The PDK used here is ASAP7 with modified .lib files: the timing, capacitance and power values were changed, while the .lef, .gds and wire RC files are unchanged. All results below are for the modified .lib, and differ from what the original PDK gives.

===== src/rtl/gate_preact_sequencer_pkg.sv =====
// Shared definitions for the gate pre-activation sequencer: fixed-point defaults,
// weight-bank select codes and FSM state encoding.
package gate_preact_sequencer_pkg;

  localparam int DEF_DATA_WIDTH  = 8;
  localparam int DEF_FRACT_WIDTH = 5;

  typedef enum logic [1:0] {
    SEL_W0   = 2'd0,
    SEL_W1   = 2'd1,
    SEL_B    = 2'd2,
    SEL_NONE = 2'd3
  } wr_sel_e;

  typedef enum logic {
    IDLE = 1'b0,
    EMIT = 1'b1
  } state_e;

endpackage


===== src/rtl/gate_mac_stage.sv =====
// Combinational gate pre-activation: (x*w0)>>>F + (h*w1)>>>F + b, wrapping at DATA_WIDTH.
module gate_mac_stage #(
  parameter int DATA_WIDTH  = 8,
  parameter int FRACT_WIDTH = 5
) (
  input  logic [DATA_WIDTH-1:0] x,
  input  logic [DATA_WIDTH-1:0] h,
  input  logic [DATA_WIDTH-1:0] w0,
  input  logic [DATA_WIDTH-1:0] w1,
  input  logic [DATA_WIDTH-1:0] b,
  output logic [DATA_WIDTH-1:0] pre
);

  logic signed [2*DATA_WIDTH-1:0] m0, m1;
  logic        [DATA_WIDTH-1:0]   p0, p1;

  assign m0 = $signed(x) * $signed(w0);
  assign m1 = $signed(h) * $signed(w1);

  // Arithmetic shift floors toward -inf; only the low DATA_WIDTH bits survive.
  assign p0 = DATA_WIDTH'(m0 >>> FRACT_WIDTH);
  assign p1 = DATA_WIDTH'(m1 >>> FRACT_WIDTH);

  assign pre = p0 + p1 + b;

endmodule


===== src/rtl/gate_preact_sequencer.sv =====
// Captures one (x, h) sample and streams W0*x + W1*h + b for every gate in order
// over a valid/ready interface; owns the weight bank, capture and output registers.
module gate_preact_sequencer
  import gate_preact_sequencer_pkg::*;
#(
  parameter int DATA_WIDTH  = DEF_DATA_WIDTH,
  parameter int FRACT_WIDTH = DEF_FRACT_WIDTH,
  parameter int N_GATES     = 4,
  parameter int GATE_IDX_W  = 2
) (
  input  logic                  clk,
  input  logic                  rst,
  input  logic                  wr_en,
  input  logic [GATE_IDX_W-1:0] wr_gate,
  input  logic [1:0]            wr_sel,
  input  logic [DATA_WIDTH-1:0] wr_data,
  input  logic                  in_valid,
  output logic                  in_ready,
  input  logic [DATA_WIDTH-1:0] in_x,
  input  logic [DATA_WIDTH-1:0] in_h,
  output logic                  out_valid,
  input  logic                  out_ready,
  output logic [DATA_WIDTH-1:0] out_data,
  output logic [GATE_IDX_W-1:0] out_gate,
  output logic                  out_last
);

  state_e state, state_nx;

  logic [DATA_WIDTH-1:0] w0_bank [N_GATES];
  logic [DATA_WIDTH-1:0] w1_bank [N_GATES];
  logic [DATA_WIDTH-1:0] b_bank  [N_GATES];

  logic [DATA_WIDTH-1:0] x_q, h_q;
  logic [DATA_WIDTH-1:0] mac_x, mac_h, mac_w0, mac_w1, mac_b, pre;
  logic [GATE_IDX_W-1:0] rd_gate;
  logic                  rd_ok;
  logic                  in_ready_c, accept, advance, finish;

  always_ff @(posedge clk) begin
    if (rst) state <= IDLE;
    else     state <= state_nx;
  end

  always_comb begin
    state_nx   = state;
    in_ready_c = 1'b0;
    accept     = 1'b0;
    advance    = 1'b0;
    finish     = 1'b0;
    case (state)
      IDLE: begin
        in_ready_c = 1'b1;
        if (in_valid) begin
          accept   = 1'b1;
          state_nx = EMIT;
        end
      end
      EMIT: begin
        if (out_ready) begin
          if (out_last) begin
            finish   = 1'b1;
            state_nx = IDLE;
          end else begin
            advance  = 1'b1;
          end
        end
      end
      default: state_nx = IDLE;
    endcase
  end

  assign in_ready = in_ready_c & ~rst;

  // In IDLE the MAC works on the live inputs so gate 0 registers on the accept edge.
  assign rd_gate = (state == IDLE) ? '0 : GATE_IDX_W'(out_gate + 1'b1);
  assign rd_ok   = 32'(rd_gate) < N_GATES;
  assign mac_x   = (state == IDLE) ? in_x : x_q;
  assign mac_h   = (state == IDLE) ? in_h : h_q;
  assign mac_w0  = rd_ok ? w0_bank[rd_gate] : '0;
  assign mac_w1  = rd_ok ? w1_bank[rd_gate] : '0;
  assign mac_b   = rd_ok ? b_bank[rd_gate]  : '0;

  gate_mac_stage #(
    .DATA_WIDTH  (DATA_WIDTH),
    .FRACT_WIDTH (FRACT_WIDTH)
  ) u_mac (
    .x   (mac_x),
    .h   (mac_h),
    .w0  (mac_w0),
    .w1  (mac_w1),
    .b   (mac_b),
    .pre (pre)
  );

  always_ff @(posedge clk) begin
    if (rst) begin
      out_valid <= 1'b0;
      out_data  <= '0;
      out_gate  <= '0;
      out_last  <= 1'b0;
      x_q       <= '0;
      h_q       <= '0;
    end else if (accept) begin
      x_q       <= in_x;
      h_q       <= in_h;
      out_valid <= 1'b1;
      out_data  <= pre;
      out_gate  <= '0;
      out_last  <= (N_GATES == 1);
    end else if (advance) begin
      out_data  <= pre;
      out_gate  <= rd_gate;
      out_last  <= (32'(rd_gate) == N_GATES - 1);
    end else if (finish) begin
      out_valid <= 1'b0;
    end
  end

  // Bank reads above see the pre-write contents on a colliding edge.
  always_ff @(posedge clk) begin
    if (rst) begin
      for (int unsigned g = 0; g < N_GATES; g++) begin
        w0_bank[g] <= '0;
        w1_bank[g] <= '0;
        b_bank[g]  <= '0;
      end
    end else if (wr_en && (32'(wr_gate) < N_GATES)) begin
      case (wr_sel_e'(wr_sel))
        SEL_W0:  w0_bank[wr_gate] <= wr_data;
        SEL_W1:  w1_bank[wr_gate] <= wr_data;
        SEL_B:   b_bank[wr_gate]  <= wr_data;
        default: ;
      endcase
    end
  end

endmodule


===== config.mk =====
export PLATFORM = asap7
export DESIGN_NAME = gate_preact_sequencer
export DESIGN_NICKNAME = d
export VERILOG_FILES = /design/src/rtl/gate_preact_sequencer_pkg.sv /design/src/rtl/gate_mac_stage.sv /design/src/rtl/gate_preact_sequencer.sv
export SDC_FILE = /design/constraint.sdc
export NUM_CORES = 1
export LEC_CHECK = 0
export BUFFER_PORTS_ARGS = -buffer_cell BUFx3_ASAP7_75t_R
export CORE_MARGIN = 0.5
export CORE_UTILIZATION = 44
export CORNER = TC
export DETAILED_ROUTE_END_ITERATION = 16
export PLACE_DENSITY = 0.72
export SETUP_SLACK_MARGIN = 10.0
export SLEW_MARGIN = 20
export SYNTH_ARGS = -nofsm -noshare
export SYNTH_HDL_FRONTEND = slang
export SYNTH_HIERARCHICAL = 1
export SYNTH_MINIMUM_KEEP_SIZE = 0
export SYNTH_SLANG_ARGS = --single-unit
export TC_NLDM_LIB_FILES = /design/modified/asap7sc7p5t_AO_RVT_TT_nldm_211120.lib /design/modified/asap7sc7p5t_INVBUF_RVT_TT_nldm_220122.lib /design/modified/asap7sc7p5t_OA_RVT_TT_nldm_211120.lib /design/modified/asap7sc7p5t_SIMPLE_RVT_TT_nldm_211120.lib /design/modified/asap7sc7p5t_SEQ_RVT_TT_nldm_220123.lib

===== constraint.sdc =====
# times in ps, capacitances in fF
create_clock -name clk -period 1649 [get_ports clk]
set_input_delay 82.45 -clock clk [delete_from_list [all_inputs] [get_ports clk]]
set_output_delay 82.45 -clock clk [all_outputs]
set_load 10 [all_outputs]

===== asap7_excerpts/config.mk =====
# Excerpt of asap7/config.mk
# The design's config.mk overrides what is set with ?=.
export DONT_USE_CELLS          = *x1p*_ASAP7* *xp*_ASAP7*
export DONT_USE_CELLS          += SDF* ICG*
export PLACE_DENSITY ?= 0.60
export MIN_ROUTING_LAYER       ?= M2
export MIN_CLK_ROUTING_LAYER   ?= M4
export MAX_ROUTING_LAYER       ?= M7

===== asap7_excerpts/tech.lef =====
# Excerpt of asap7/lef/asap7_tech_1x_201209.lef
LAYER M1
  TYPE ROUTING ;
  DIRECTION VERTICAL ;
  PITCH 0.036 ;
  WIDTH 0.018 ;
END M1
LAYER M2
  TYPE ROUTING ;
  DIRECTION HORIZONTAL ;
  WIDTH 0.018 ;
  PITCH 0.045 0.036 ;
END M2
LAYER M3
  TYPE ROUTING ;
  DIRECTION VERTICAL ;
  PITCH 0.036 ;
  WIDTH 0.018 ;
END M3
LAYER M4
  TYPE ROUTING ;
  DIRECTION HORIZONTAL ;
  PITCH 0.048 ;
  WIDTH 0.024 ;
END M4
LAYER M5
  TYPE ROUTING ;
  DIRECTION VERTICAL ;
  PITCH 0.048 ;
  WIDTH 0.024 ;
END M5
LAYER M6
  TYPE ROUTING ;
  DIRECTION HORIZONTAL ;
  PITCH 0.064 ;
  WIDTH 0.032 ;
END M6
LAYER M7
  TYPE ROUTING ;
  DIRECTION VERTICAL ;
  PITCH 0.064 ;
  WIDTH 0.032 ;
  TYPE ROUTING ;
  DIRECTION VERTICAL ;
END M7
# Excerpt of asap7/lef/asap7sc7p5t_28_R_1x_220121a.lef
SITE asap7sc7p5t
  CLASS CORE ;
  SIZE 0.054 BY 0.270 ;
END asap7sc7p5t

===== asap7_excerpts/setRC.tcl =====
# Excerpt of asap7/setRC.tcl
# kohm/um and fF/um, for estimates until the routed wires are extracted.
set_layer_rc -layer M2 -resistance 4.62311E-02 -capacitance 1.84542E-01
set_layer_rc -layer M3 -resistance 3.63251E-02 -capacitance 1.53955E-01
set_layer_rc -layer M4 -resistance 2.03083E-02 -capacitance 1.89434E-01
set_layer_rc -layer M5 -resistance 1.93005E-02 -capacitance 1.71593E-01
set_layer_rc -layer M6 -resistance 1.18619E-02 -capacitance 1.76146E-01
set_layer_rc -layer M7 -resistance 1.25311E-02 -capacitance 1.47030E-01
set_wire_rc -signal -resistance 3.23151E-02 -capacitance 1.73323E-01
set_wire_rc -clock -resistance 5.13971E-02 -capacitance 1.44549E-01

===== asap7_excerpts/modified/cells.lib =====
/* modified .lib (not the original values) */
/* An excerpt, not the whole library; the values are the modified ones that the flow read. It holds,
   for a selection of cell families, the type with the most total area after synthesis of run 1. It
   also covers part of the worst setup path after synthesis of run 1. Delay tables are given for
   some arcs of that path, cut to the rows and columns near its slews and loads. Of an arc's
   conditions, only those that set its delay on the path are kept. The other tables are samples, cut
   to their first index points. All files have the units and conditions of the first. Everything
   else is left out. */
/* /design/modified/asap7sc7p5t_AO_RVT_TT_nldm_211120.lib (modified) */
library (asap7sc7p5t_AO_RVT_TT_nldm_211120) {
  delay_model : table_lookup;
  capacitive_load_unit (1,ff);
  leakage_power_unit : "1pW";
  time_unit : "1ps";
  voltage_unit : "1V";
  nom_voltage : 0.7;
  lu_table_template (delay_template_7x7_x1) {
    variable_1 : input_net_transition;
    variable_2 : total_output_net_capacitance;
  }
  cell (AO21x1_ASAP7_75t_R) {
    area : 0.08748;
    leakage_power () {
      value : 80.0798;
    }
    pin (Y) {
      direction : output;
      function : "(A1 * A2) + (B)";
      timing () {
        related_pin : "A1";
        timing_sense : positive_unate;
        timing_type : combinational;
        cell_rise (delay_template_7x7_x1) {
          index_1 ("5, 10, 20");
          index_2 ("0.72, 1.44");
          values ( \
            "10.9385, 13.0855", \
            "11.6654, 13.8113", \
            "13.0005, 15.1486" \
          );
        }
      }
    }
    pin (A1) {
      direction : input;
      capacitance : 0.67279;
      rise_capacitance : 0.67279;
      fall_capacitance : 0.66245;
    }
    pin (A2) {
      direction : input;
      capacitance : 0.689724;
      rise_capacitance : 0.689724;
      fall_capacitance : 0.689228;
    }
    pin (B) {
      direction : input;
      capacitance : 0.690592;
      rise_capacitance : 0.683057;
      fall_capacitance : 0.690592;
    }
  }
}
/* /design/modified/asap7sc7p5t_INVBUF_RVT_TT_nldm_220122.lib (modified) */
library (asap7sc7p5t_INVBUF_RVT_TT_nldm_211120) {
  lu_table_template (delay_template_7x7_x1) {
    variable_1 : input_net_transition;
    variable_2 : total_output_net_capacitance;
  }
  cell (BUFx2_ASAP7_75t_R) {
    area : 0.0729;
    leakage_power () {
      value : 75.0343;
    }
    pin (Y) {
      direction : output;
      function : "A";
      timing () {
        related_pin : "A";
        timing_sense : positive_unate;
        timing_type : combinational;
        cell_fall (delay_template_7x7_x1) {
          index_1 ("5, 10, 20, 40");
          index_2 ("1.44, 2.88, 5.76, 11.52");
          values ( \
            "11.0814, 12.9106, 16.0683, 21.8752", \
            "12.0926, 13.9348, 17.0929, 22.9001", \
            "14.3006, 16.0915, 19.2093, 25.0777", \
            "18.1628, 20.053, 23.2234, 29.054" \
          );
        }
      }
    }
    pin (A) {
      direction : input;
      capacitance : 0.560993;
      rise_capacitance : 0.560993;
      fall_capacitance : 0.560941;
    }
  }
  cell (INVx1_ASAP7_75t_R) {
    area : 0.04374;
    leakage_power () {
      value : 34.2764;
    }
    pin (Y) {
      direction : output;
      function : "!A";
      timing () {
        related_pin : "A";
        timing_sense : negative_unate;
        timing_type : combinational;
        cell_rise (delay_template_7x7_x1) {
          index_1 ("10, 20");
          index_2 ("5.76, 11.52, 23.04");
          values ( \
            "19.5418, 34.9802, 65.8063", \
            "22.0711, 37.4284, 68.3441" \
          );
        }
      }
    }
    pin (A) {
      direction : input;
      capacitance : 0.607529;
      rise_capacitance : 0.607529;
      fall_capacitance : 0.607254;
    }
  }
}
/* /design/modified/asap7sc7p5t_OA_RVT_TT_nldm_211120.lib (modified) */
library (asap7sc7p5t_OA_RVT_TT_nldm_211120) {
  lu_table_template (delay_template_7x7_x1) {
    variable_1 : input_net_transition;
    variable_2 : total_output_net_capacitance;
  }
  cell (OA21x2_ASAP7_75t_R) {
    area : 0.10206;
    leakage_power () {
      value : 74.6852;
    }
    pin (Y) {
      direction : output;
      function : "(A1 * B) + (A2 * B)";
    }
    pin (A1) {
      direction : input;
      capacitance : 0.715542;
      rise_capacitance : 0.705817;
      fall_capacitance : 0.715542;
    }
    pin (A2) {
      direction : input;
      capacitance : 0.754509;
      rise_capacitance : 0.753262;
      fall_capacitance : 0.754509;
    }
    pin (B) {
      direction : input;
      capacitance : 0.738724;
      rise_capacitance : 0.738724;
      fall_capacitance : 0.728993;
    }
  }
  cell (OAI21x1_ASAP7_75t_R) {
    area : 0.11664;
    pin (Y) {
      direction : output;
      function : "(!A1 * !A2) + (!B)";
      timing () {
        related_pin : "A2";
        timing_sense : negative_unate;
        timing_type : combinational;
        cell_fall (delay_template_7x7_x1) {
          index_1 ("5, 10, 20");
          index_2 ("2.88, 5.76");
          values ( \
            "8.91853, 14.0797", \
            "9.70773, 14.8754", \
            "11.247, 16.4142" \
          );
        }
      }
    }
    pin (A1) {
      direction : input;
      capacitance : 1.435;
      rise_capacitance : 1.435;
      fall_capacitance : 1.41519;
    }
    pin (A2) {
      direction : input;
      capacitance : 1.22872;
      rise_capacitance : 1.22872;
      fall_capacitance : 1.22862;
    }
    pin (B) {
      direction : input;
      capacitance : 1.61339;
      rise_capacitance : 1.61063;
      fall_capacitance : 1.61339;
    }
  }
}
/* /design/modified/asap7sc7p5t_SIMPLE_RVT_TT_nldm_211120.lib (modified) */
library (asap7sc7p5t_SIMPLE_RVT_TT_nldm_211120) {
  lu_table_template (delay_template_7x7_x1) {
    variable_1 : input_net_transition;
    variable_2 : total_output_net_capacitance;
  }
  power_lut_template (power_template_7x7_x1) {
    variable_1 : input_transition_time;
    variable_2 : total_output_net_capacitance;
  }
  cell (AND2x2_ASAP7_75t_R) {
    area : 0.08748;
    leakage_power () {
      value : 101.854;
    }
    pin (Y) {
      direction : output;
      function : "(A * B)";
      timing () {
        related_pin : "A";
        timing_sense : positive_unate;
        timing_type : combinational;
        cell_rise (delay_template_7x7_x1) {
          index_1 ("5, 10");
          index_2 ("1.44, 2.88");
          values ( \
            "13.7351, 16.2679", \
            "14.5913, 17.1164" \
          );
        }
      }
    }
    pin (A) {
      direction : input;
      capacitance : 0.41566;
      rise_capacitance : 0.41566;
      fall_capacitance : 0.404289;
    }
    pin (B) {
      direction : input;
      capacitance : 0.452637;
      rise_capacitance : 0.452381;
      fall_capacitance : 0.452637;
    }
  }
  cell (FAx1_ASAP7_75t_R) {
    area : 0.20412;
    leakage_power () {
      value : 159.142;
    }
    pin (CON) {
      direction : output;
      function : "(!A * !B) + (!A * !CI) + (!B * !CI)";
      internal_power () {
        related_pin : "CI";
        when : "(!A * B)";
        rise_power (power_template_7x7_x1) {
          index_1 ("5, 10, 20");
          index_2 ("0.72, 1.44, 2.88");
          values ( \
            "0.149568, 0.150149, 0.150699", \
            "0.14851, 0.149021, 0.149698", \
            "0.145282, 0.146832, 0.147791" \
          );
        }
      }
    }
    pin (SN) {
      direction : output;
      function : "(A * B * !CI) + (A * !B * CI) + (!A * B * CI) + (!A * !B * !CI)";
      timing () {
        related_pin : "B";
        timing_sense : non_unate;
        timing_type : combinational;
        cell_fall (delay_template_7x7_x1) {
          index_1 ("10, 20");
          index_2 ("2.88, 5.76");
          values ( \
            "86.8872, 145.828", \
            "90.265, 149.373" \
          );
        }
      }
    }
    pin (A) {
      direction : input;
      capacitance : 2.33851;
      rise_capacitance : 2.33381;
      fall_capacitance : 2.33851;
    }
    pin (B) {
      direction : input;
      capacitance : 2.55579;
      rise_capacitance : 2.5547;
      fall_capacitance : 2.55579;
    }
    pin (CI) {
      direction : input;
      capacitance : 1.91291;
      rise_capacitance : 1.91014;
      fall_capacitance : 1.91291;
    }
  }
  cell (NAND2x1_ASAP7_75t_R) {
    area : 0.08748;
    leakage_power () {
      value : 39.2313;
    }
    pin (Y) {
      direction : output;
      function : "(!A) + (!B)";
      timing () {
        related_pin : "A";
        timing_sense : negative_unate;
        timing_type : combinational;
        cell_rise (delay_template_7x7_x1) {
          index_1 ("10, 20");
          index_2 ("0.72, 1.44");
          values ( \
            "9.91585, 12.4263", \
            "12.9156, 15.3787" \
          );
        }
      }
    }
    pin (A) {
      direction : input;
      capacitance : 1.14861;
      rise_capacitance : 1.14861;
      fall_capacitance : 1.10661;
    }
    pin (B) {
      direction : input;
      capacitance : 1.14878;
      rise_capacitance : 1.14706;
      fall_capacitance : 1.14878;
    }
  }
  cell (NOR2x1_ASAP7_75t_R) {
    area : 0.08748;
    leakage_power () {
      value : 36.9283;
    }
    pin (Y) {
      direction : output;
      function : "(!A * !B)";
      timing () {
        related_pin : "A";
        timing_sense : negative_unate;
        timing_type : combinational;
        cell_rise (delay_template_7x7_x1) {
          index_1 ("5, 10");
          index_2 ("0.72, 1.44, 2.88");
          values ( \
            "6.83716, 8.90402, 12.9758", \
            "7.94484, 10.028, 14.1209" \
          );
        }
      }
    }
    pin (A) {
      direction : input;
      capacitance : 1.19162;
      rise_capacitance : 1.14685;
      fall_capacitance : 1.19162;
    }
    pin (B) {
      direction : input;
      capacitance : 1.21044;
      rise_capacitance : 1.21044;
      fall_capacitance : 1.2075;
    }
  }
  cell (OR2x2_ASAP7_75t_R) {
    area : 0.08748;
    leakage_power () {
      value : 87.1079;
    }
    pin (Y) {
      direction : output;
      function : "(A) + (B)";
      timing () {
        related_pin : "A";
        timing_sense : positive_unate;
        timing_type : combinational;
        cell_rise (delay_template_7x7_x1) {
          index_1 ("5, 10, 20");
          index_2 ("1.44, 2.88");
          values ( \
            "11.5879, 13.7008", \
            "12.6928, 14.8157", \
            "14.8018, 16.8973" \
          );
        }
      }
    }
    pin (A) {
      direction : input;
      capacitance : 0.638463;
      rise_capacitance : 0.624277;
      fall_capacitance : 0.638463;
    }
    pin (B) {
      direction : input;
      capacitance : 0.656163;
      rise_capacitance : 0.656163;
      fall_capacitance : 0.654644;
    }
  }
  cell (XNOR2x2_ASAP7_75t_R) {
    area : 0.16038;
    leakage_power () {
      value : 92.2494;
    }
    pin (Y) {
      direction : output;
      function : "(A * B) + (!A * !B)";
      timing () {
        related_pin : "A";
        timing_sense : positive_unate;
        timing_type : combinational;
        when : "B";
        cell_fall (delay_template_7x7_x1) {
          index_1 ("5, 10, 20");
          index_2 ("1.44, 2.88");
          values ( \
            "17.7476, 20.1466", \
            "18.6195, 21.0147", \
            "20.2841, 22.7014" \
          );
        }
      }
      timing () {
        related_pin : "A";
        timing_sense : negative_unate;
        timing_type : combinational;
        when : "!B";
        cell_fall (delay_template_7x7_x1) {
          index_1 ("5, 10, 20");
          index_2 ("1.44, 2.88, 5.76");
          values ( \
            "22.2802, 24.6773, 28.5865", \
            "23.3858, 25.7823, 29.691", \
            "25.4359, 27.8222, 31.7346" \
          );
        }
      }
      internal_power () {
        related_pin : "B";
        when : "!A";
        rise_power (power_template_7x7_x1) {
          index_1 ("5, 10, 20");
          index_2 ("1.44, 2.88, 5.76");
          values ( \
            "0.362371, 0.368171, 0.373871", \
            "0.359442, 0.365001, 0.370492", \
            "0.355127, 0.360687, 0.36649" \
          );
        }
      }
    }
    pin (A) {
      direction : input;
      capacitance : 0.933749;
      rise_capacitance : 0.929657;
      fall_capacitance : 0.933749;
    }
    pin (B) {
      direction : input;
      capacitance : 0.902734;
      rise_capacitance : 0.902734;
      fall_capacitance : 0.802339;
    }
  }
}
/* /design/modified/asap7sc7p5t_SEQ_RVT_TT_nldm_220123.lib (modified) */
library (asap7sc7p5t_SEQ_RVT_TT_nldm_220123) {
  lu_table_template (delay_template_7x7) {
    variable_1 : input_net_transition;
    variable_2 : total_output_net_capacitance;
  }
  power_lut_template (passive_power_template_7x1) {
    variable_1 : input_transition_time;
  }
  cell (DFFHQNx1_ASAP7_75t_R) {
    area : 0.2916;
    leakage_power () {
      value : 103.382;
    }
    pin (QN) {
      direction : output;
      function : "IQN";
      timing () {
        related_pin : "CLK";
        timing_sense : non_unate;
        timing_type : rising_edge;
        cell_fall (delay_template_7x7) {
          index_1 ("5, 10");
          index_2 ("0.72, 1.44");
          values ( \
            "47.2124, 52.6543", \
            "49.0207, 54.4612" \
          );
        }
      }
    }
    pin (CLK) {
      direction : input;
      capacitance : 0.479483;
      rise_capacitance : 0.479212;
      fall_capacitance : 0.479483;
      internal_power () {
        when : "(!D * !QN)";
        fall_power (passive_power_template_7x1) {
          index_1 ("5, 10");
          values ( \
            "0.453331, 0.45062" \
          );
        }
      }
    }
    pin (D) {
      direction : input;
      capacitance : 0.56441;
      rise_capacitance : 0.56441;
      fall_capacitance : 0.561263;
    }
    ff (IQN,IQNN) {
      clocked_on : "CLK";
      next_state : "!D";
    }
  }
}

The following results are with the modified .lib, not the original.
== The excerpt's cells in the synthesized netlist of run 1 ==
{| class="wikitable"
|+ Instances and area
! cell type !! number !! area (sq um)
|-
| DFFHQNx1 || 125 || 36.450
|-
| FAx1 || 85 || 17.350
|-
| XNOR2x2 || 70 || 11.227
|-
| AND2x2 || 109 || 9.535
|-
| OA21x2 || 87 || 8.879
|-
| OAI21x1 || 67 || 7.815
|-
| INVx1 || 166 || 7.261
|-
| BUFx2 || 83 || 6.051
|-
| NAND2x1 || 67 || 5.861
|-
| AO21x1 || 63 || 5.511
|-
| NOR2x1 || 38 || 3.324
|-
| OR2x2 || 30 || 2.624
|-
| types not in the excerpt (21) || 214 || 24.742
|-
| total || 1204 || 146.631
|}

== Slew, load and delay along the worst setup path after synthesis of run 1 ==
Ideal clock, no wire load.

* Kind: register to register
* Clock arrival at the launching flip-flop: 0.0 ps

{| class="wikitable"
|+ Arcs
! cell type !! pins !! edge in and out !! input transition (ps) !! load capacitance (fF) !! arc delay (ps) !! output arrival (ps)
|-
| DFFHQNx1 || CLK->QN || rise->fall || 0.0 || 0.56 || 44.2 || 44.2
|-
| BUFx2 || A->Y || fall->fall || 18.1 || 3.69 || 16.6 || 60.8
|-
| BUFx2 || A->Y || fall->fall || 10.2 || 6.35 || 17.7 || 78.5
|-
| INVx1 || A->Y || fall->rise || 15.3 || 5.84 || 21.1 || 99.6
|-
| BUFx2 || A->Y || rise->rise || 36.3 || 16.59 || 34.6 || 134.2
|-
| OA21x2 || A2->Y || rise->rise || 45.6 || 1.23 || 19.5 || 153.7
|-
| OAI21x1 || A2->Y || rise->fall || 7.7 || 3.38 || 10.2 || 163.9
|-
| BUFx2 || A->Y || fall->fall || 18.1 || 7.01 || 20.1 || 184.0
|-
| NAND2x1 || A->Y || fall->rise || 16.7 || 0.93 || 12.6 || 196.6
|-
| XNOR2x2 || A->Y || rise->fall || 13.7 || 2.34 || 25.6 || 222.3
|-
| FAx1 || A->SN || fall->fall || 9.9 || 2.08 || 71.4 || 293.6
|-
| XOR2x2 || A->Y || fall->fall || 53.7 || 2.34 || 28.4 || 322.0
|-
| [7 not listed] || -- || -- || -- || -- || -- || --
|-
| MAJx2 || C->Y || fall->fall || 15.5 || 1.23 || 32.8 || 540.1
|-
| MAJx2 || C->Y || fall->fall || 14.6 || 2.16 || 35.0 || 575.1
|-
| MAJx2 || C->Y || fall->fall || 17.8 || 1.23 || 33.5 || 608.6
|-
| MAJx2 || C->Y || fall->fall || 15.0 || 2.16 || 35.1 || 643.7
|-
| XNOR2x2 || A->Y || fall->rise || 17.8 || 2.55 || 23.0 || 666.7
|-
| FAx1 || B->SN || rise->fall || 11.4 || 3.69 || 103.9 || 770.6
|-
| MAJx2 || B->Y || fall->fall || 84.8 || 1.23 || 54.3 || 824.9
|-
| MAJx2 || C->Y || fall->fall || 14.5 || 0.93 || 31.6 || 856.5
|-
| XNOR2x2 || A->Y || fall->fall || 12.2 || 0.93 || 18.1 || 874.7
|-
| XNOR2x2 || A->Y || fall->rise || 6.8 || 1.43 || 19.4 || 894.1
|-
| XNOR2x1 || A->Y || rise->rise || 8.2 || 0.62 || 13.0 || 907.1
|-
| OA211x2 || A1->Y || rise->rise || 9.6 || 0.56 || 15.6 || 922.7
|}

* Arrival time: 922.7 ps
* Data required time: 1634.3 ps
* Setup slack: 711.6 ps

The following results are with the modified .lib, not the original.
==> results.json, run 1 <==
{
  "synth_flop_cell": "DFFHQNx1",
  "gp_congestion": 0.594,
  "drc": 0,
  "dr.pass1.iters": 4,
  "synth_cells": 1204,
  "root_buffer": "BUFx4",
  "synth_top_area_share": 0.249,
  "via_per_inst": 7.27,
  "ys_seq_area_frac": 0.249,
  "async_reset_ff_frac": 0,
  "worst_ep_required_time_ps": 1684,
  "startpoint_type": "register",
  "synthAdderAreaFrac": 0.142,
  "grt_max_degree": 61,
  "max-vdd-ir-drop_v": 0.000641,
  "hold_class": "in2reg",
  "fp.dieH_um": 19.3,
  "clock-sinks": 125,
  "switching_share": 0.361,
  "clk_latency_ps": 51,
  "drive_above_1_share": 0.379,
  "power_leakage_nw": 83.4,
  "min_period_over_period": 0.686,
  "clkTransAtPathRegs_ps": 10,
  "r2r_setup_slack_ps": 517,
  "rr_worst_depth": 25,
  "critPathMaxFanout": 60,
  "ioPinCount": 46,
  "max-cap-violations": 0,
  "layout_setup_ws_ps": 517,
  "synth_compound_area_frac": 0.223,
  "p_per_area_nw_per_um2": 1660,
  "m4WireLength_um": 189,
  "setup_viol": 0,
  "dp_cells": 1289,
  "dp_slack_ps": 530,
  "grt_usage": 0.0937,
  "synth_simple_gate_area_frac": 0.190,
  "period_needed_ps": 1132,
  "fin_skew_ps": 3.77,
  "r2r-start": "state",
  "grt_pass1_vias": 8836,
  "final_cells": 1321,
  "start_util": 0.445,
  "drt_iter0_drc": 267,
  "r2r-end": "out_data[7]",
  "cts_tree": "done",
  "cts_htree_levels": 4,
  "hold_violations": 0,
  "fin_setup_tns_ps": 0,
  "relSlewSlack": 0.328,
  "synth_area_sq_um": 147,
  "die_w_um": 19.3,
  "post_synth_xor_area_fraction": 0.0953,
  "clock_path_buffers": 2,
  "max_freq_ghz": 0.884,
  "p_seq_frac": 0.310,
  "ys_types": 33,
  "combPwrFrac": 0.288,
  "ctsHoldBuffers": 0,
  "worstMarginPinSlew_ps": 215,
  "area_delta_synth_final_pct": 4.34,
  "hpwl_um": 2020,
  "p_switching_uw": 91.5,
  "p_int_uw": 162,
  "p_clk_frac": 0.402,
  "rows": 67,
  "critPathKind": "reg2reg",
  "ant_nets": 0,
  "diodes": 0,
  "grt_pass1_wl_um": 4450,
  "cts_resized": 0,
  "holdWs_ps": 46.3,
  "postRouteWirelength_um": 2740,
  "m3_length_um": 1440,
  "critPathLaunch": "state",
  "overflow": 0,
  "coreArea_sq_um": 329,
  "dieArea_sq_um": 371,
  "yosys.area.top_type": "DFFHQNx1",
  "ys_ff_latch": 125,
  "numCtsBuffers": 17,
  "postCtsSetupBuffers": 0,
  "cp-endpoint": "out_data[7]",
  "wl_per_cell_um": 2.08,
  "arrival_ps": 1167,
  "vias": 9599,
  "slew_violations": 0,
  "rsz0062_at_grt": "false",
  "synth.area.top_cells": "DFFHQNx1 25%, FAx1 12%, XNOR2x2 7.7%",
  "wl_m2_um": 1070,
  "synth_comb_area_leader": "compound AO/OA/AOI/OAI gates",
  "nets": 1292,
  "p_total_uw": 253,
  "syn_avg_cell_area_sq_um": 0.122,
  "ys_warn_count": 33,
  "synth.net_count": 1322,
  "io_buffers": 45,
  "cp-end-kind": "register",
  "status": "finished clean"
}
[cell type report]
class	instances	area [sq um]
sequential	125	36.5
fill	1642	176
inverter	167	7.32
clock inverter	8	0.802
multi-input combinational	813	95.3
clock buffer	24	4.83
timing repair buffer	50	4.37
tap	134	3.91
[flip-flops by register name, summed over array words and instances (netlist names)]
register   cells
b_bank        32
h_q            8
out_data       8
out_gate       2
out_last       1
out_valid      1
state          1
w0_bank       32
w1_bank       32
x_q            8
[kinds of logic (layout without fill, tap and decap cells)]
kind of cell             Yosys count  in the layout
AND/OR/NAND/NOR                  313            313
AO/OA/AOI/OAI                    302            302
buffers and inverters            266            249
flip-flops                       125            125
adder cells (fa/ha/maj)          111            111
XOR/XNOR                          87             87
[metal layers]
metal  track usage  part of all wire  up-vias
M5          0.0129             0.012        0
M2           0.223              0.39     5414
M3           0.199              0.53      481
M7               0                 0        -
M6               0                 0        0
M4          0.0185             0.069       49
M1               -                 -     3655
[cell usage in the layout (no fill, tap or decap), drive strengths merged, types with 16 or more instances in the layout]
cell / netlist / routed
OA21: 87 / 87
AO32: 24 / 24
OA211: 25 / 25
NAND2: 68 / 68
MAJ: 26 / 26
OAI21: 67 / 67
AO21: 63 / 63
AO22: 26 / 26
INV: 167 / 175
XNOR2: 71 / 71
AND2: 109 / 109
AND3: 48 / 48
XOR2: 16 / 16
BUF: 99 / 74
OR2: 30 / 30
NOR2: 38 / 38
DFFHQN: 125 / 125
FA: 85 / 85
[critical path, cell delays in order, from the launching register on]
cell and delay, ps:
DFFHQNx1 81, INVx2 9, BUFx3 38, NAND2x1 81
AO22x1 34, OAI21x1 21, AND2x2 25, FAx1 24
INVx1 15, FAx1 52, INVx1 18, FAx1 48
INVx1 17, FAx1 161, MAJx2 69, MAJx2 36
MAJx2 34, MAJx2 36, XNOR2x2 23, FAx1 110
MAJx2 64, MAJx2 33, XNOR2x2 18, XNOR2x2 19
XNOR2x1 13, OA211x2 16
[cells in the mapped netlist (2+ instances only)]
library cell    n
AND5x1          2
NAND2x1        67
DFFHQNx1      125
BUFx2          83
AO32x1         24
BUFx3          14
FAx1           85
AO221x1         2
MAJx2          26
OR3x1           2
OR2x2          30
OAI21x1        67
XNOR2x2        70
NOR2x1         38
OA211x2        25
AO22x1         26
XOR2x2         16
AO21x1         63
AND3x1         48
OR5x1           6
AOI21x1         5
AND2x2        109
BUFx6f          2
INVx1         166
AND4x1          9
OA21x2         87
[per-stage QoR]
stage | area (sq um) | util
after floorplan | 147 | -
after global placement | 147 | 0.448
after detailed placement | 147 | 0.448
after CTS | 153 | 0.465
after global routing | 153 | 0.465
final | 153 | 0.465
[how the worst min path moves through the flow]
| stage | start | endpoint | slack, ps | cells after the start |
|---|---|---|---|---|
| floorplan | b_bank[3][0] | b_bank[3][0] | 55 | 2 |
| global placement | w0_bank[3][0] | w0_bank[3][0] | 56 | 2 |
| detailed placement | b_bank[3][0] | b_bank[3][0] | 56 | 2 |
| CTS | in_h[0] | h_q[0] | 43 | 2 |
| global route | in_h[0] | h_q[0] | 44 | 2 |
| finish | in_h[0] | h_q[0] | 46 | 2 |
[power by group through the flow]
stage | clock, mW | combinational [mW] | sequential (mW)
2_1_floorplan | 0 | 0.0659 | 0.0796
3_5_place_dp | 0 | 0.0730 | 0.0800
6_report | 0.102 | 0.0729 | 0.0786
4_1_cts | 0.102 | 0.0733 | 0.0787
3_3_place_gp | 0 | 0.0725 | 0.0801
5_1_grt | 0.105 | 0.0764 | 0.0787
(Power assumes the default switching activity.)
==> run 2: changes to the inputs <==
==> constraint.sdc (replaced) <==
# times in ps, capacitances in fF
create_clock -name clk -period 1050 [get_ports clk]
set_input_delay 52.5 -clock clk [delete_from_list [all_inputs] [get_ports clk]]
set_output_delay 52.5 -clock clk [all_outputs]
set_load 10 [all_outputs]
The following results are with the modified .lib, not the original.
==> run 2 against run 1 <==
  * Sequential cell count did not move
  * Hold slack got worse by 30 ps
  * Power increased by 60%
  * Core utilization up 0.31 points
  * Cell area grew 0.68%
  * Combinational power is 58% higher
  * Critical path depth is 1 higher
  * Critical endpoint unchanged
  * Largest cell class unchanged
  * Highest routed layer unchanged
==> results.json, run 2 (synthesized netlist as in run 1, its figures left out) <==
{
  "drive_above_1_share": 0.381,
  "wl_per_cell_um": 2.06,
  "clkTransAtPathRegs_ps": 10,
  "area_delta_synth_final_pct": 5.04,
  "final_cells": 1325,
  "ant_nets": 0,
  "final_common_cell": "INVx1",
  "cts_resized": 0,
  "critPathKind": "reg2reg",
  "dp_slack_ps": 62.2,
  "dr.pass1.iters": 4,
  "max-cap-violations": 0,
  "io_buffers": 45,
  "grt_max_degree": 59,
  "cts_htree_levels": 4,
  "fin_setup_tns_ps": 0,
  "clk_latency_ps": 53,
  "m3_length_um": 1410,
  "period_needed_ps": 989,
  "grt_pass1_vias": 9064,
  "postCtsSetupBuffers": 0,
  "arrival_ps": 1023,
  "fillers": 1636,
  "fin_skew_ps": 8.26,
  "status": "finished clean",
  "dp_cells": 1293,
  "dieArea_sq_um": 371,
  "path_common_cell": "FAx1",
  "root_buffer": "BUFx4",
  "hold_class": "in2reg",
  "cts_tree": "done",
  "final_cell_mix": "166 x INVx1, 124 x DFFHQNx1, 109 x AND2x2",
  "fp.dieH_um": 19.3,
  "wl_m2_um": 1080,
  "max_freq_ghz": 1.01,
  "drt_iter0_drc": 319,
  "clock-sinks": 125,
  "ioPinCount": 46,
  "worst_ep_required_time_ps": 1084,
  "slew_violations": 0,
  "max-vdd-ir-drop_v": 0.000989,
  "coreArea_sq_um": 329,
  "reg_top3": "b_bank (32), w0_bank (32), w1_bank (32)",
  "critPathMaxFanout": 16,
  "clock_path_buffers": 2,
  "grt_pass1_wl_um": 4460,
  "p_per_area_nw_per_um2": 2630,
  "m4WireLength_um": 203,
  "rsz0062_at_grt": "false",
  "nets": 1296,
  "layout_setup_ws_ps": 61.5,
  "hold_violations": 0,
  "diodes": 0,
  "vias": 9707,
  "top_layer_used": "M5",
  "drc": 0,
  "power_leakage_nw": 84.0,
  "multi_input_area_sq_um": 95.3,
  "via_per_inst": 7.33,
  "start_util": 0.445,
  "numCtsBuffers": 17,
  "gp_congestion": 0.579,
  "grt_usage": 0.0938,
  "slowest_stage": "DFFHQNx1",
  "ctsHoldBuffers": 0,
  "relSlewSlack": 0.351,
  "rows": 67,
  "worstMarginPinSlew_ps": 208,
  "min_period_over_period": 0.941,
  "startpoint_type": "register",
  "die_w_um": 19.3,
  "hpwl_um": 2030,
  "postRouteWirelength_um": 2730,
  "max_stage_delay_ps": 81,
  "setup_viol": 0,
  "overflow": 0,
  "register_area_sq_um": 36.5,
  "cp-end-kind": "register"
}
-- run 2: cell types whose count changed in the layout (fill, tap and decap cells not counted) --
cell / delta
BUFx6f: +1
BUFx2: +1
BUFx16f: +2
CKINVDCx5p33: +2
INVx3: +1
INVx5: -1
BUFx3: +3
INVx6: -3
BUFx8: -2
-- run 2: final timing paths --
path / start / endpoint / slack [ps] / cells past startpoint
setup / recovery: state / out_data[7] / 61 / 26
hold / removal: in_x[6] / x_q[6] / 17 / 2
setup reg to reg: state / out_data[7] / 61 / 26
hold reg to reg: w0_bank[3][6] / w0_bank[3][6] / 56 / 2
-- run 2: worst max-delay path, delay by kind of cell (launching register included) --
family	cells	cell delay [ps]
AOI/OAI and AO/OA	2	45
adders and majority gates	11	522
and+or+nand+nor	3	113
buffers and inverters	5	97
DFF	1	81
xor gates and xnor gates	5	104
-- run 2: report_power, final --
| part | internal, mW | switching, mW |
|---|---|---|
| logic | 0.0419 | 0.0732 |
| registers | 0.119 | 0.00449 |
| clock network | 0.101 | 0.0659 |
| total | 0.262 | 0.144 |
-- run 2: layout make-up --
class | count | share of cell area
Multi-Input combinational cell | 813 | 0.619
Sequential cell | 125 | 0.237
Clock buffer | 25 | 0.0337
Timing Repair Buffer | 54 | 0.0310
Tap cell | 134 | 0.0254
Clock inverter | 7 | 0.00691
Inverter | 167 | 0.0475
-- run 2: stage by stage --
| step | instance area (sq um) | total power [mW] | hold slack, ps | utilization |
|---|---|---|---|---|
| floorplan | 147 | 0.229 | 55.0 | - |
| global placement | 148 | 0.241 | 55.8 | 0.449 |
| detailed placement | 148 | 0.241 | 56.0 | 0.449 |
| CTS | 154 | 0.407 | 16.3 | 0.468 |
| global route | 154 | 0.417 | 14.1 | 0.468 |
| finish | 154 | 0.405 | 16.8 | 0.468 |
-- run 2: layer usage --
layer | GRT usage | vias up
M1 | - | 3666
M2 | 0.227 | 5502
M3 | 0.191 | 477
M4 | 0.0187 | 62
M5 | 0.0197 | 0
M6 | 0 | 0
M7 | 0 | -
==> run 3: changes to the inputs <==
--- a/config.mk
+++ b/config.mk
@@ -5,14 +5,14 @@
 export SDC_FILE = /design/constraint.sdc
 export NUM_CORES = 1
 export LEC_CHECK = 0
-export BUFFER_PORTS_ARGS = -buffer_cell BUFx3_ASAP7_75t_R
+export BUFFER_PORTS_ARGS = -buffer_cell BUFx2_ASAP7_75t_R
 export CORE_MARGIN = 0.5
 export CORE_UTILIZATION = 44
 export CORNER = TC
 export DETAILED_ROUTE_END_ITERATION = 16
 export PLACE_DENSITY = 0.72
 export SETUP_SLACK_MARGIN = 10.0
-export SLEW_MARGIN = 20
+export SLEW_MARGIN = 10
 export SYNTH_ARGS = -nofsm -noshare
 export SYNTH_HDL_FRONTEND = slang
 export SYNTH_HIERARCHICAL = 1
The following results are with the modified .lib, not the original.
==> run 3 against run 2 <==
  * Critical endpoint unchanged
  * Maximum frequency fell by 1.1%
  * Combinational power barely moved
  * Register-to-register slack got worse by 11 ps
  * Highest routed layer unchanged
==> results.json, run 3 (synthesized netlist as in run 1, its figures left out) <==
{
  "hpwl_um": 2010,
  "status": "finished clean",
  "start_util": 0.445,
  "startpoint_type": "register",
  "wl_per_cell_um": 2.07,
  "vias": 9684,
  "cp-end-kind": "register",
  "clkTransAtPathRegs_ps": 9,
  "drc": 0,
  "use_m2": 0.227,
  "postRouteWirelength_um": 2750,
  "dr.pass1.iters": 4,
  "m3_length_um": 1430,
  "final_common_cell": "INVx1",
  "clk_latency_ps": 50,
  "area_delta_synth_final_pct": 4.05,
  "clock-sinks": 125,
  "max_freq_ghz": 1.00,
  "nets": 1297,
  "critPathLaunch": "state",
  "numCtsBuffers": 17,
  "critPathMaxFanout": 26,
  "fin_skew_ps": 4.26,
  "use_m3": 0.192,
  "hold_class": "in2reg",
  "via_per_inst": 7.31,
  "grt_pass1_wl_um": 4460,
  "setup_viol": 0,
  "cts_tree": "done",
  "grt_use_m4": 0.0210,
  "reg_top3": "b_bank (32), w0_bank (32), w1_bank (32)",
  "rsz0062_at_grt": "false",
  "final_util": 0.463,
  "overflow": 0,
  "period_needed_ps": 1000,
  "hold_violations": 0,
  "ioPinCount": 46,
  "holdWs_ps": 18.9,
  "slew_violations": 0,
  "power_leakage_nw": 82.7,
  "ant_nets": 0,
  "dieArea_sq_um": 371,
  "grt_usage": 0.0937,
  "fp.dieH_um": 19.3,
  "max-cap-violations": 0,
  "min_period_over_period": 0.952,
  "worstHoldStart": "in_h[0]",
  "drt_iter0_drc": 181,
  "fillers": 1662,
  "grt_max_degree": 49,
  "gr-max-usage-layer": "M2",
  "rows": 67,
  "io_buffers": 45,
  "r2r-start": "state",
  "die_w_um": 19.3,
  "arrival_ps": 1034,
  "drive_above_1_share": 0.381,
  "p_per_area_nw_per_um2": 2580,
  "worst_ep_required_time_ps": 1085,
  "critPathKind": "reg2reg",
  "diodes": 0,
  "stdcell_area_sq_um": 153,
  "p_total_uw": 394,
  "grt_pass1_vias": 8975,
  "cts_htree_levels": 4,
  "gp_congestion": 0.573,
  "worstMarginPinSlew_ps": 201,
  "max-vdd-ir-drop_v": 0.000952,
  "relSlewSlack": 0.371,
  "m4WireLength_um": 196,
  "coreArea_sq_um": 329,
  "final_cell_mix": "166 x INVx1, 124 x DFFHQNx1, 109 x AND2x2",
  "wl_m2_um": 1090,
  "place_area_sq_um": 147,
  "fin_setup_tns_ps": 0,
  "clock_path_buffers": 2,
  "root_buffer": "BUFx4"
}
[run 3: metal layers]
metal  vias up  share of wire
M7           -              0
M6           0              0
M5           0          0.012
M4          48          0.071
M3         427           0.52
M2        5540           0.40
M1        3669              -
[run 3: through the flow]
stage                     setup WS [ps]  instances
after detailed placement           44.9       1293
after global routing               11.8       1325
after CTS                          43.9       1324
after global placement             58.0       1293
final                              50.4       1325
after floorplan                     113       1204
[run 3: what timing repair did]
action                                  4_1_cts  5_1_grt
setup buffers                                 0        1
resized for setup                             0        0
hold buffers                                  0        0
endpoints found under the setup margin        0        1
[run 3: worst max-delay path: stages (launching register included)]
cell,delay (ps)
DFFHQNx1,78
INVx2,48
NAND2x1,13
BUFx3,31
OAI21x1,48
AND2x2,23
XNOR2x2,25
FAx1,76
XOR2x2,33
FAx1,66
OR5x1,32
FAx1,25
INVx1,17
FAx1,26
INVx1,20
FAx1,61
INVx1,17
FAx1,77
FAx1,43
MAJx2,43
MAJx2,35
MAJx2,34
MAJx2,31
XNOR2x2,18
XNOR2x2,19
XNOR2x1,13
OA211x2,16
[run 3: area by class of cell]
type	instances	area, sq um	share of cell area
clock buffers	25	4.90	0.0321
clock inverters	6	0.525	0.00344
inverters	167	7.32	0.0480
multi-input cells	813	95.3	0.625
flip-flops and latches	125	36.5	0.239
well taps	134	3.91	0.0256
repair buffers	55	4.16	0.0272
[run 3: worst paths after layout]
check | end | slack (ps) | cells after the start
hold / removal | h_q[0] | 19 | 2
hold reg to reg | w0_bank[3][0] | 56 | 2
setup reg to reg | out_data[7] | 50 | 26
setup / recovery | out_data[7] | 50 | 26
[run 3: where the power goes]
group          switching [mW]  total (mW)  internal (mW)
Combinational          0.0734       0.114         0.0407
Sequential            0.00438       0.124          0.119
Clock                  0.0624       0.156         0.0939
